$ cat config.mk
export PLATFORM = asap7
export DESIGN_NAME = sysid_read_arbiter
export DESIGN_NICKNAME = d
export VERILOG_FILES = /design/src/rtl/sysid_read_arbiter.sv
export SDC_FILE = /design/constraint.sdc
export NUM_CORES = 1
export LEC_CHECK = 0
export BUFFER_PORTS_ARGS = -buffer_cell BUFx2_ASAP7_75t_R
export CAP_MARGIN = 25
export CORE_UTILIZATION = 50
export CORNER = TC
export DETAILED_ROUTE_END_ITERATION = 10
export HOLD_SLACK_MARGIN = 2.0
export PLACE_DENSITY = 0.76
export SLEW_MARGIN = 10
export SYNTH_ARGS = -nofsm -noshare
export SYNTH_HDL_FRONTEND = slang
export SYNTH_SLANG_ARGS = --single-unit
export TNS_END_PERCENT = 30
$ cat constraint.sdc
# times in ps, capacitances in fF
create_clock -name clock -period 340 [get_ports clock]
set_clock_uncertainty 20 [all_clocks]
set_input_delay 17 -clock clock [delete_from_list [all_inputs] [get_ports clock]]
set_output_delay 17 -clock clock [all_outputs]
set_load 5 [all_outputs]
$ cat src/rtl/sysid_read_arbiter.sv
// ---------------------------------------------------------------------------
// sysid_read_arbiter
//   Two-master read arbiter in front of a single-word-address system-ID slave
//   (word 0 = ID, word 1 = timestamp). The Nios II data master (m0) and a
//   debug/boot master (m1) share the slave. Reads are serialized with
//   round-robin fairness, and read data is registered towards the winner.
//
//   Optional feature macro: SYSID_ARB_STATS_EN adds saturating per-master
//   counters of completed (acked) grants.
//
// Ports
//   clock, reset        rising-edge clock, asynchronous active-high reset
//   mX_read/mX_address  master X read request (held until waitrequest low)
//   mX_waitrequest      high while master X request is pending
//   mX_readdata         registered read data, valid in the ack cycle
//   s_address/s_readdata  registered address to / data from the slave
//   busy                high whenever the FSM is not idle
//   mX_grant_count      completed grants (SYSID_ARB_STATS_EN only)
// ---------------------------------------------------------------------------
module sysid_read_arbiter #(
  parameter int DATA_W       = 32,
  parameter int READ_LATENCY = 0,
  parameter int CNT_W        = 16
) (
  input  logic              clock,
  input  logic              reset,
  input  logic              m0_read,
  input  logic              m0_address,
  output logic              m0_waitrequest,
  output logic [DATA_W-1:0] m0_readdata,
  input  logic              m1_read,
  input  logic              m1_address,
  output logic              m1_waitrequest,
  output logic [DATA_W-1:0] m1_readdata,
  output logic              s_address,
  input  logic [DATA_W-1:0] s_readdata,
  output logic              busy
`ifdef SYSID_ARB_STATS_EN
  ,
  output logic [CNT_W-1:0]  m0_grant_count,
  output logic [CNT_W-1:0]  m1_grant_count
`endif
);

  typedef enum logic [1:0] {
    IDLE = 2'd0,
    WAIT = 2'd1,
    RESP = 2'd2
  } state_t;

  localparam logic [2:0] LAT = 3'(READ_LATENCY);

  state_t            state_reg, state_next;
  logic              grant_reg;
  logic              rr_last_reg;
  logic              ack0_reg, ack1_reg;
  logic [2:0]        lat_cnt_reg;
  logic              s_address_reg;
  logic [DATA_W-1:0] m0_readdata_reg, m1_readdata_reg;

  logic req0, req1, any_req, grant_now, granted_read;

  // A master is held off from re-arbitration in its own ack cycle: its read
  // is still high there, but that request is the one being completed.
  assign req0    = m0_read & ~ack0_reg;
  assign req1    = m1_read & ~ack1_reg;
  assign any_req = req0 | req1;

  // Single requester wins outright; on a tie the master that did not win last.
  assign grant_now    = (req0 & req1) ? ~rr_last_reg : req1;
  assign granted_read = grant_reg ? m1_read : m0_read;

  assign m0_waitrequest = m0_read & ~ack0_reg;
  assign m1_waitrequest = m1_read & ~ack1_reg;
  assign m0_readdata    = m0_readdata_reg;
  assign m1_readdata    = m1_readdata_reg;
  assign s_address      = s_address_reg;
  assign busy           = (state_reg != IDLE);

  always_ff @(posedge clock or posedge reset) begin
    if (reset) begin
      state_reg <= IDLE;
    end else begin
      state_reg <= state_next;
    end
  end

  always_comb begin
    state_next = state_reg;
    case (state_reg)
      IDLE: begin
        if (any_req) begin
          state_next = (READ_LATENCY > 0) ? WAIT : RESP;
        end
      end
      WAIT: begin
        if (lat_cnt_reg <= 3'd1) begin
          state_next = RESP;
        end
      end
      RESP:    state_next = IDLE;
      default: state_next = IDLE;
    endcase
  end

  always_ff @(posedge clock or posedge reset) begin
    if (reset) begin
      grant_reg       <= 1'b0;
      rr_last_reg     <= 1'b1;
      ack0_reg        <= 1'b0;
      ack1_reg        <= 1'b0;
      lat_cnt_reg     <= 3'd0;
      s_address_reg   <= 1'b0;
      m0_readdata_reg <= '0;
      m1_readdata_reg <= '0;
    end else begin
      ack0_reg <= 1'b0;
      ack1_reg <= 1'b0;
      case (state_reg)
        IDLE: begin
          if (any_req) begin
            grant_reg     <= grant_now;
            s_address_reg <= grant_now ? m1_address : m0_address;
            lat_cnt_reg   <= LAT;
          end
        end
        WAIT: begin
          lat_cnt_reg <= lat_cnt_reg - 3'd1;
        end
        RESP: begin
          // Fairness advances even if the winner abandoned its request.
          rr_last_reg <= grant_reg;
          if (granted_read) begin
            if (grant_reg) begin
              m1_readdata_reg <= s_readdata;
              ack1_reg        <= 1'b1;
            end else begin
              m0_readdata_reg <= s_readdata;
              ack0_reg        <= 1'b1;
            end
          end
        end
        default: ;
      endcase
    end
  end

`ifdef SYSID_ARB_STATS_EN
  logic [CNT_W-1:0] m0_cnt_reg, m1_cnt_reg;

  assign m0_grant_count = m0_cnt_reg;
  assign m1_grant_count = m1_cnt_reg;

  // Counts only reads that were actually acked; saturates at all-ones.
  always_ff @(posedge clock or posedge reset) begin
    if (reset) begin
      m0_cnt_reg <= '0;
      m1_cnt_reg <= '0;
    end else if (state_reg == RESP && granted_read) begin
      if (grant_reg) begin
        if (m1_cnt_reg != '1) m1_cnt_reg <= m1_cnt_reg + CNT_W'(1);
      end else begin
        if (m0_cnt_reg != '1) m0_cnt_reg <= m0_cnt_reg + CNT_W'(1);
      end
    end
  end
`else
`endif

endmodule
==> results.md, run 1 <==
- Status: finished, final reports clean
- Ant diodes: 0
- CTS tree: done
- Max layer used: M5
- Final cycle utilization of the critical path: roughly nine tenths
- Initial Utilization: 50.60%
- CTS Buffer Depth: 2
- Rows: 35
- R2r endpoint: m0_readdata[13]
- Reg2Reg Depth: 5
- Combinational group share of total power: a little over half
- Nets: 656
- M3 WL post-DR: ~520 µm
- Crit-path max FO: 17
- Fin Setup TNS: 0 ps
- Int Pwr: around 0.77 mW
- Yosys top cell area share: slightly below 60%
- Total global-route track usage: under 10%
- Mapped Area: around 45 µm²
- Register area: 26.54 µm²
- Num CTS Buffers: 9
- CP required: between 300 and 400 ps
- Die H: about 12 µm
- DRC viols: 0
- Worst vdd ir: roughly 5600 µV
- Final setup fails: 0
- Unrepaired setup endpoints after global routing: false
- Crit start category: flip-flop
- CORE AREA: around 90 µm²
- Routability congestion estimate: about 0.56
- Final worst path period need: slightly above 300 ps
- Reg-to-Reg Start: state_reg[1]
- Post-DR vias/cell: about 5.3
- Die X: 11.53 µm
- Filler instances: 413
- Post-synth cell types: 16
- Wirelength per Cell: approximately 1.5 µm
- Ratio of cells with drive above 1 in the final layout: between 60% and 70%
- Cell count after synthesis: approximately 300
- M2 Wirelength: between 300 and 400 µm
- Area growth from synthesis to layout: 50.37%
- Largest net degree at the start of global routing: 34
- Top Ports: about 110
- Number of global-route vias before repair: about 3600
- Max-slew violations: 0
- Synthesized area per cell: around 0.15 µm²
- Htree depth: 3
- FF+latch count, synth: 70
- Port Buffers: around 110
- Cell area after placement: between 50 and 60 µm²
- P_leak: around 53 nW
- Cell taking the most area after synthesis: DFFASRHQNx1
- Skew-Pair Late Insertion Delay: between 60 and 70 ps
- Top cells by area, synth: DFFASRHQNx1 58%, OA21x2 15%, OR2x2 12%
- Clock sinks: 70
- Drt initial violations: ~70
- Area of the multi-input gates: 13.37 µm²
- Fmax: 3302 MHz
- CP Class: flip-flop to flip-flop
- Worst EP arrival: between 300 and 400 ps
- Post-CTS Setup Inserts: 0
- Root buf cell: BUFx2
- CTS resizes: 0
- Placed insts: 534
- Most instantiated cells after synthesis: 73 x INVx1, 70 x DFFASRHQNx1, 66 x OA21x2
- Routed Antenna Nets: 0
- Cell area after layout: about 70 µm²
- Crit. End Element: flip-flop
- Hold Path Class: input pin to asynchronous set/reset pin
- Register-to-Register Setup Slack: about 37 ps
- Clk pwr share: 11.6%
- Grt total ovfl: 0
- Cell Pwr Density: about 19000 nW/µm²
- Finished Layout Cells: just under 700
- M4 wire length: roughly 110 µm
- Sw Share: between 40% and 50%
- Worst-path clk slew: approximately 35 ps
- Worst slew pin tran: 95.48 ps
- Final HPWL DP: around 650 µm
- Ys async rst share: between 90% and 100%
- Sequential share of power: 35.7%
- DR vias: 3707
- Most instantiated library cell after synthesis: INVx1
- Die area: about 130 µm²
- Max-cap viol count: 0
- Top FF cell, synth: DFFASRHQNx1
- P_sw: 0.5148 mW
- Min Hold Slack: ~10 ps
- Syn. warnings: 1
- Fin. Hold Viols: 0
- Post-synthesis sequential area ratio: about 60%
- Global-route wire length before repair: roughly 1700 µm
- Slew headroom: a little over two thirds
- Drt first pass iters: 4
- DRT Wirelength: 1052 µm
[cell type report]
cell class                 instances  area share [%]
timing repair buffer             252           26.97
multi-input combinational        140           19.56
clock buffer                      14           1.984
clock inverter                     2          0.2347
sequential                        70           38.83
tie                               70           4.480
inverter                          75           4.950
tap                               70           2.987
[how the worst max path moves through the flow]
| stage | end | cells after the start | startpoint | slack (ps) |
|---|---|---|---|---|
| floorplan | rr_last_reg | 1 | reset | 35 |
| global placement | m0_readdata[15] | 3 | state_reg[1] | 62 |
| detailed placement | m1_readdata[6] | 3 | state_reg[1] | 59 |
| CTS | m0_readdata[13] | 5 | state_reg[1] | 40 |
| global route | m0_readdata[13] | 5 | state_reg[1] | 29 |
| finish | m0_readdata[13] | 5 | state_reg[1] | 37 |
[through the flow]
stage               power (mW)  utilization, %  worst slack (ps)
finish                   1.285           76.09             37.19
global route             1.324           76.09             28.59
CTS                      1.274           73.49             40.41
detailed placement       1.106           62.79             59.21
global placement         1.101           62.79             62.24
floorplan               0.9584               -             35.14
[worst max-delay path, stage by stage, from the launching register on]
cell and delay, ps:
DFFASRHQNx1 88, OR3x2 71, BUFx3 46, OR2x2 31
BUFx2 19, OA21x2 16
[what timing repair did]
action,4_1_cts,5_1_grt
hold endpoints to repair,88,18
endpoints found under the setup margin,0,0
hold buffers,111,32
[power groups by stage]
stage          Clock (mW)  Sequential (mW)  Combinational, mW
3_5_place_dp            0            0.467              0.639
4_1_cts             0.149            0.459              0.666
3_3_place_gp            0            0.466              0.635
5_1_grt             0.157            0.464              0.703
2_1_floorplan           0            0.462              0.496
6_report            0.149            0.459              0.677
[routing by layer]
metal	vias to the layer above	GRT usage, %
M6	0	0
M2	1934	20.52
M4	64	3.229
M5	0	3.871
M3	256	20.19
M1	1453	-
M7	-	0
[layout by cell type (no fill, tap or decap)]
cell and n:
INVx2 1, NOR2x1 1, NAND2x1 2, INVx3 1, BUFx10 1, AND2x2 1
BUFx2 259, INVx1 72, INVx4 3, BUFx3 4, DFFASRHQNx1 70, AO21x1 1
OAI21x1 1, OR3x2 2, AO22x1 1, TIEHIx1 70, BUFx8 2, OA22x2 1
OR2x2 64, OA21x2 66
[logic make-up after synthesis]
logic type      after synthesis  share of synthesized area, %
compound gates               70                         15.88
buf+inv                      88                         12.09
flops                        70                         58.39
other cells                   1                       0.09625
simple gates                 70                         13.54
Note: power is estimated with default switching activity, not from simulation.
==> run 2, diff against run 1 <==
CTS_CLUSTER_DIAMETER = 8   (was default)
clock period = 320 ps   (was 340 ps; I/O delays follow)
==> run 2 against run 1 <==
Clock-buffer cell count did not move. Critical path depth unchanged. Hold slack lost 2.6 ps. Die area unchanged. Fmax increased by 3.4%. Sequential share of layout area is 0.22 points lower. Power up 7.1%. Register-to-register slack got worse by 10 ps. Setup slack worse by 10 ps. Final area grew 0.58%. Non-clock buffer count is 2 higher. Wire length rose by 2.4%.
==> results.md, run 2 (synthesis gave the netlist of run 1 again) <==
- Slew headroom: between 70% and 80%
- Htree depth: 3
- Final HPWL DP: roughly 660 µm
- Crit-path max FO: 17
- Status: finished, final reports clean
- Most frequent cells in the layout: 260 x BUFx2, 72 x INVx1, 70 x DFFASRHQNx1, 70 x TIEHIx1, 66 x OA21x2
- Final cycle utilization of the critical path: about nine tenths
- Fin Setup TNS: 0 ps
- Routed Antenna Nets: 0
- Drt first pass iters: 2
- Most common cell after layout, fill and taps aside: BUFx2
- Clock sinks: 70
- CTS Buffer Depth: 2
- CTS tree: done
- Crit. End Element: flip-flop
- Initial Utilization: between 50% and 60%
- Max-cap viol count: 0
- CTS resizes: 0
- CP Class: flip-flop to flip-flop
- Nets: 658
- Ant diodes: 0
- CP max stage delay: ~88 ps
- Hold Path Class: input pin to asynchronous set/reset pin
- Worst vdd ir: approximately 7100 µV
- Number of global-route vias before repair: 3746
- Port Buffers: 105
- Min Hold Slack: 7.523 ps
- CORE AREA: 89.81 µm²
- Routability congestion estimate: 0.5618
- Drt initial violations: between 60 and 70
- Area of the multi-input gates: roughly 13 µm²
- Die X: 11.53 µm
- Area growth from synthesis to layout: 51.23%
- CP required: approximately 360 ps
- Cell Pwr Density: 20020 nW/µm²
- Fin. Hold Viols: 0
- Crit-path cells: OR3x2, BUFx6f, OR2x2, BUFx2, OA21x2
- Global-route wire length before repair: 1728 µm
- DR vias: around 3800
- Final worst path period need: about 290 ps
- Filler instances: 406
- Post-DR vias/cell: around 5.5
- Fmax: 3415 MHz
- Largest net degree at the start of global routing: 34
- Crit start category: flip-flop
- Rows: 35
- Die H: between 10 and 15 µm
- Skew-Pair Late Insertion Delay: 63 ps
- Wirelength per Cell: around 1.5 µm
- Unrepaired setup endpoints after global routing: false
- Worst slew pin tran: slightly below 90 ps
- DRC viols: 0
- Grt total ovfl: 0
- Max-slew violations: 0
- Final setup fails: 0
- Total global-route track usage: under 10%
- Num CTS Buffers: 9
- Worst EP arrival: 331 ps
- P_leak: 53.42 nW
- Die area: roughly 130 µm²
- Top Ports: 106
- Root buf cell: BUFx2
- Crit-path slowest cell: DFFASRHQNx1
- DRT Wirelength: 1077 µm
- Ratio of cells with drive above 1 in the final layout: 65.12%
- Register area: approximately 27 µm²
- Worst-path clk slew: between 30 and 40 ps
run 2: area by class of cell:
class / count / share of cell area, %
Sequential cell: 70 / 38.61
Timing Repair Buffer: 254 / 27.28
Multi-Input combinational cell: 140 / 19.45
Inverter: 75 / 4.922
Tie cell: 70 / 4.455
Tap cell: 70 / 2.970
Clock buffer: 14 / 2.079
Clock inverter: 2 / 0.2333
run 2: layer usage:
| metal | up-vias | wire length (µm) | global-route usage, % |
|---|---|---|---|
| M2 | 2027 | 352 | 20.92 |
| M6 | 0 | 0 | 0 |
| M5 | 0 | 44 | 3.314 |
| M1 | 1457 | - | - |
| M4 | 67 | 122 | 3.378 |
| M7 | - | 0 | 0 |
| M3 | 298 | 558 | 21.10 |
run 2: stage by stage:
step	std cells	power (mW)	utilization (%)	cell area [µm²]	setup slack, ps
6_report	695	1.376	76.53	68.73	27.18
5_1_grt	695	1.416	76.53	68.73	13.05
4_1_cts	664	1.364	74.01	66.47	27.51
3_5_place_dp	534	1.178	62.99	56.57	35.59
3_3_place_gp	534	1.172	62.99	56.57	38.60
2_1_floorplan	368	1.018	-	48.46	16.14
run 2: power breakdown:
part / leakage [nW] / total [mW] / internal, mW / switching, mW
Sequential: 13.1 / 0.488 / 0.447 / 0.0402
Combinational: 38.5 / 0.725 / 0.302 / 0.423
Clock: 1.82 / 0.164 / 0.0754 / 0.0884
run 2: critical path, delay by kind of cell (launching register included):
kind / cells / cell delay [ps]
and+or+nand+nor: 2 / 99
DFF: 1 / 88
buffers and inverters: 2 / 58
AOI/OAI and AO/OA: 1 / 17
run 2: worst paths after layout:
| path | from | endpoint | slack [ps] | cells past startpoint |
|---|---|---|---|---|
| hold reg to reg | m0_readdata[22] | m0_readdata[22] | 50 | 2 |
| max in group asynchronous | reset | rr_last_reg | 202 | 6 |
| setup reg to reg | state_reg[1] | m0_readdata[24] | 27 | 5 |
| hold / removal | reset | m0_readdata[26] | 8 | 6 |
| setup / recovery | state_reg[1] | m0_readdata[24] | 27 | 5 |
| min in group clock | s_readdata[22] | m1_readdata[22] | 15 | 6 |
run 2: repair_timing:
item	CTS	global route
setup buffers	0	0
endpoints found under the setup margin	0	0
endpoints found under the hold margin	109	18
hold buffers	114	31
==> run 3, diff against run 2 <==
BUFFER_PORTS_ARGS = default   (was -buffer_cell BUFx2_ASAP7_75t_R)
DONT_BUFFER_PORTS = 1   (was default)
PLACE_DENSITY = 0.68   (was 0.76)
==> run 3 against run 2 <==
Flip-flop and latch count stayed put. Hold slack worse by 2.3 ps. Clock-buffer cell count stayed put. Critical path depth is 1 higher. Cell count is 7.8% lower. Non-clock buffer count is 52 lower. Fmax is 6.0% lower. Power is 6.2% lower. Global-route usage is 1.2 points lower. Sequential share of layout area is 2.4 points higher. Sequential power hardly changed. Setup slack worse by 19 ps. Largest cell class unchanged. Highest routed layer unchanged.
==> results.md, run 3 (synthesis gave the netlist of run 1 again) <==
- Status: finished, final reports clean
- Worst-path clk slew: between 30 and 40 ps
- Htree depth: 3
- Min Hold Slack: about 5.2 ps
- Cell area after placement: 48.83 µm²
- Nets: between 600 and 700
- Root buf cell: BUFx2
- Min setup slack post-route: 8.616 ps
- Post-CTS Setup Inserts: 0
- Largest net degree at the start of global routing: 41
- Worst setup path start: state_reg[1]
- CP required: around 360 ps
- Fin Setup TNS: 0 ps
- Clock sinks: 70
- Max-slew violations: 0
- Fin. Hold Viols: 0
- Finished Layout Cells: roughly 640
- Routability congestion estimate: between 0.5 and 0.6
- DRC viols: 0
- Total global-route track usage: under 10%
- P_leak: around 50 nW
- Max-cap viol count: 0
- Crit. End Element: flip-flop
- Final setup fails: 0
- Number of global-route vias before repair: 3016
- Pre-CTS setup slack: just under 40 ps
- Final cycle utilization of the critical path: 97.31%
- Rows: 35
- Die X: between 10 and 15 µm
- Hold Startpoint: s_readdata[31]
- Most common cell after layout, fill and taps aside: BUFx2
- Hold Path Class: input pin to flip-flop
- Final HPWL DP: 598.6 µm
- Crit-path max FO: 17
- Most frequent cells in the layout: 210 x BUFx2, 72 x INVx1, 70 x DFFASRHQNx1, 70 x TIEHIx1, 66 x OA21x2
- Ant diodes: 0
- Fmax: roughly 3200 MHz
- Drt initial violations: 98
- Die H: 11.53 µm
- Ratio of cells with drive above 1 in the final layout: around 62%
- Routed Antenna Nets: 0
- Worst vdd ir: 5732 µV
- Drt first pass iters: 4
- Wirelength per Cell: 1.652 µm
- CTS tree: done
- Grt total ovfl: 0
- Die area: approximately 130 µm²
- CP Class: flip-flop to flip-flop
- DRT Wirelength: 1059 µm
- Area growth from synthesis to layout: 42.41%
- Global-route wire length before repair: ~1500 µm
- Post-DR vias/cell: 5.613
- Worst EP arrival: between 300 and 400 ps
- CTS Buffer Depth: 2
- Skew-Pair Late Insertion Delay: 61 ps
- Crit-path slowest cell: DFFASRHQNx1
- CORE AREA: 89.81 µm²
- Cell area after layout: roughly 65 µm²
- Port Buffers: 0
- Crit path buf inv count: 3
- Reg-to-Reg Start: state_reg[1]
- Initial Utilization: about half
- Num CTS Buffers: 9
- Slew headroom: roughly three fifths
- Worst slew pin tran: 132.1 ps
- Crit start category: flip-flop
- Most common cell on crit path: BUFx2
- CP max stage delay: between 80 and 90 ps
- Top Ports: roughly 110
- Final worst path period need: 311.4 ps
- DR vias: around 3600
- Unrepaired setup endpoints after global routing: false
- Crit-path cells: OR3x2, BUFx6f, OR2x2, BUFx2, OA21x2, BUFx2
- Cell family with most CP delay: simple AND/OR/NAND/NOR gates
- Cell Pwr Density: approximately 20000 nW/µm²
- Placed insts: approximately 430
-- run 3: cell types whose count changed in the layout (fill, tap and decap cells not counted), sizes merged --
cell  before  now
BUF      268  216
INV       77   75
-- run 3: routing by layer --
layer | wire (µm) | track usage [%]
M2 | 339 | 16.50
M3 | 529 | 18.38
M4 | 125 | 4.425
M5 | 64 | 3.995
M6 | 0 | 0
M7 | 0 | 0
-- run 3: final cells by class --
cell class,instances,area [µm²]
Clock buffer,14,1.385
Fill cell,419,25.09
Inverter,75,3.383
Multi-Input combinational cell,140,13.37
Sequential cell,70,26.54
Tap cell,70,2.041
Tie cell,70,3.062
Timing Repair Buffer,202,14.94
-- run 3: worst paths after layout --
check / slack [ps] / to / cells past startpoint
setup / recovery: 9 / m1_readdata[3] / 6
hold / removal: 5 / m0_readdata[31] / 5
setup reg to reg: 9 / m1_readdata[3] / 6
hold reg to reg: 50 / rr_last_reg / 2
max in group asynchronous: 207 / rr_last_reg / 5
min in group asynchronous: 7 / m1_readdata[13] / 5
-- run 3: where the power goes --
| part | internal (mW) | switching, mW |
|---|---|---|
| logic | 0.245 | 0.405 |
| registers | 0.448 | 0.0404 |
| clock network | 0.0706 | 0.0822 |
-- run 3: stage by stage --
stage          power (mW)  utilization, %
5_1_grt             1.330           72.06
6_report            1.291           72.06
2_1_floorplan       1.018               -
3_3_place_gp        1.037           54.37
3_5_place_dp        1.041           54.37
4_1_cts             1.249           64.11
-- run 3: timing repair --
| item | in CTS | in global routing |
|---|---|---|
| hold buffers | 101 | 98 |
| resized for setup | 0 | 0 |
| hold endpoints to repair | 99 | 43 |
-- run 3: worst min-delay path, cell delays in order --
cell and delay, ps:
BUFx2 15, BUFx2 18, BUFx2 18, OR2x2 22
OA21x2 16
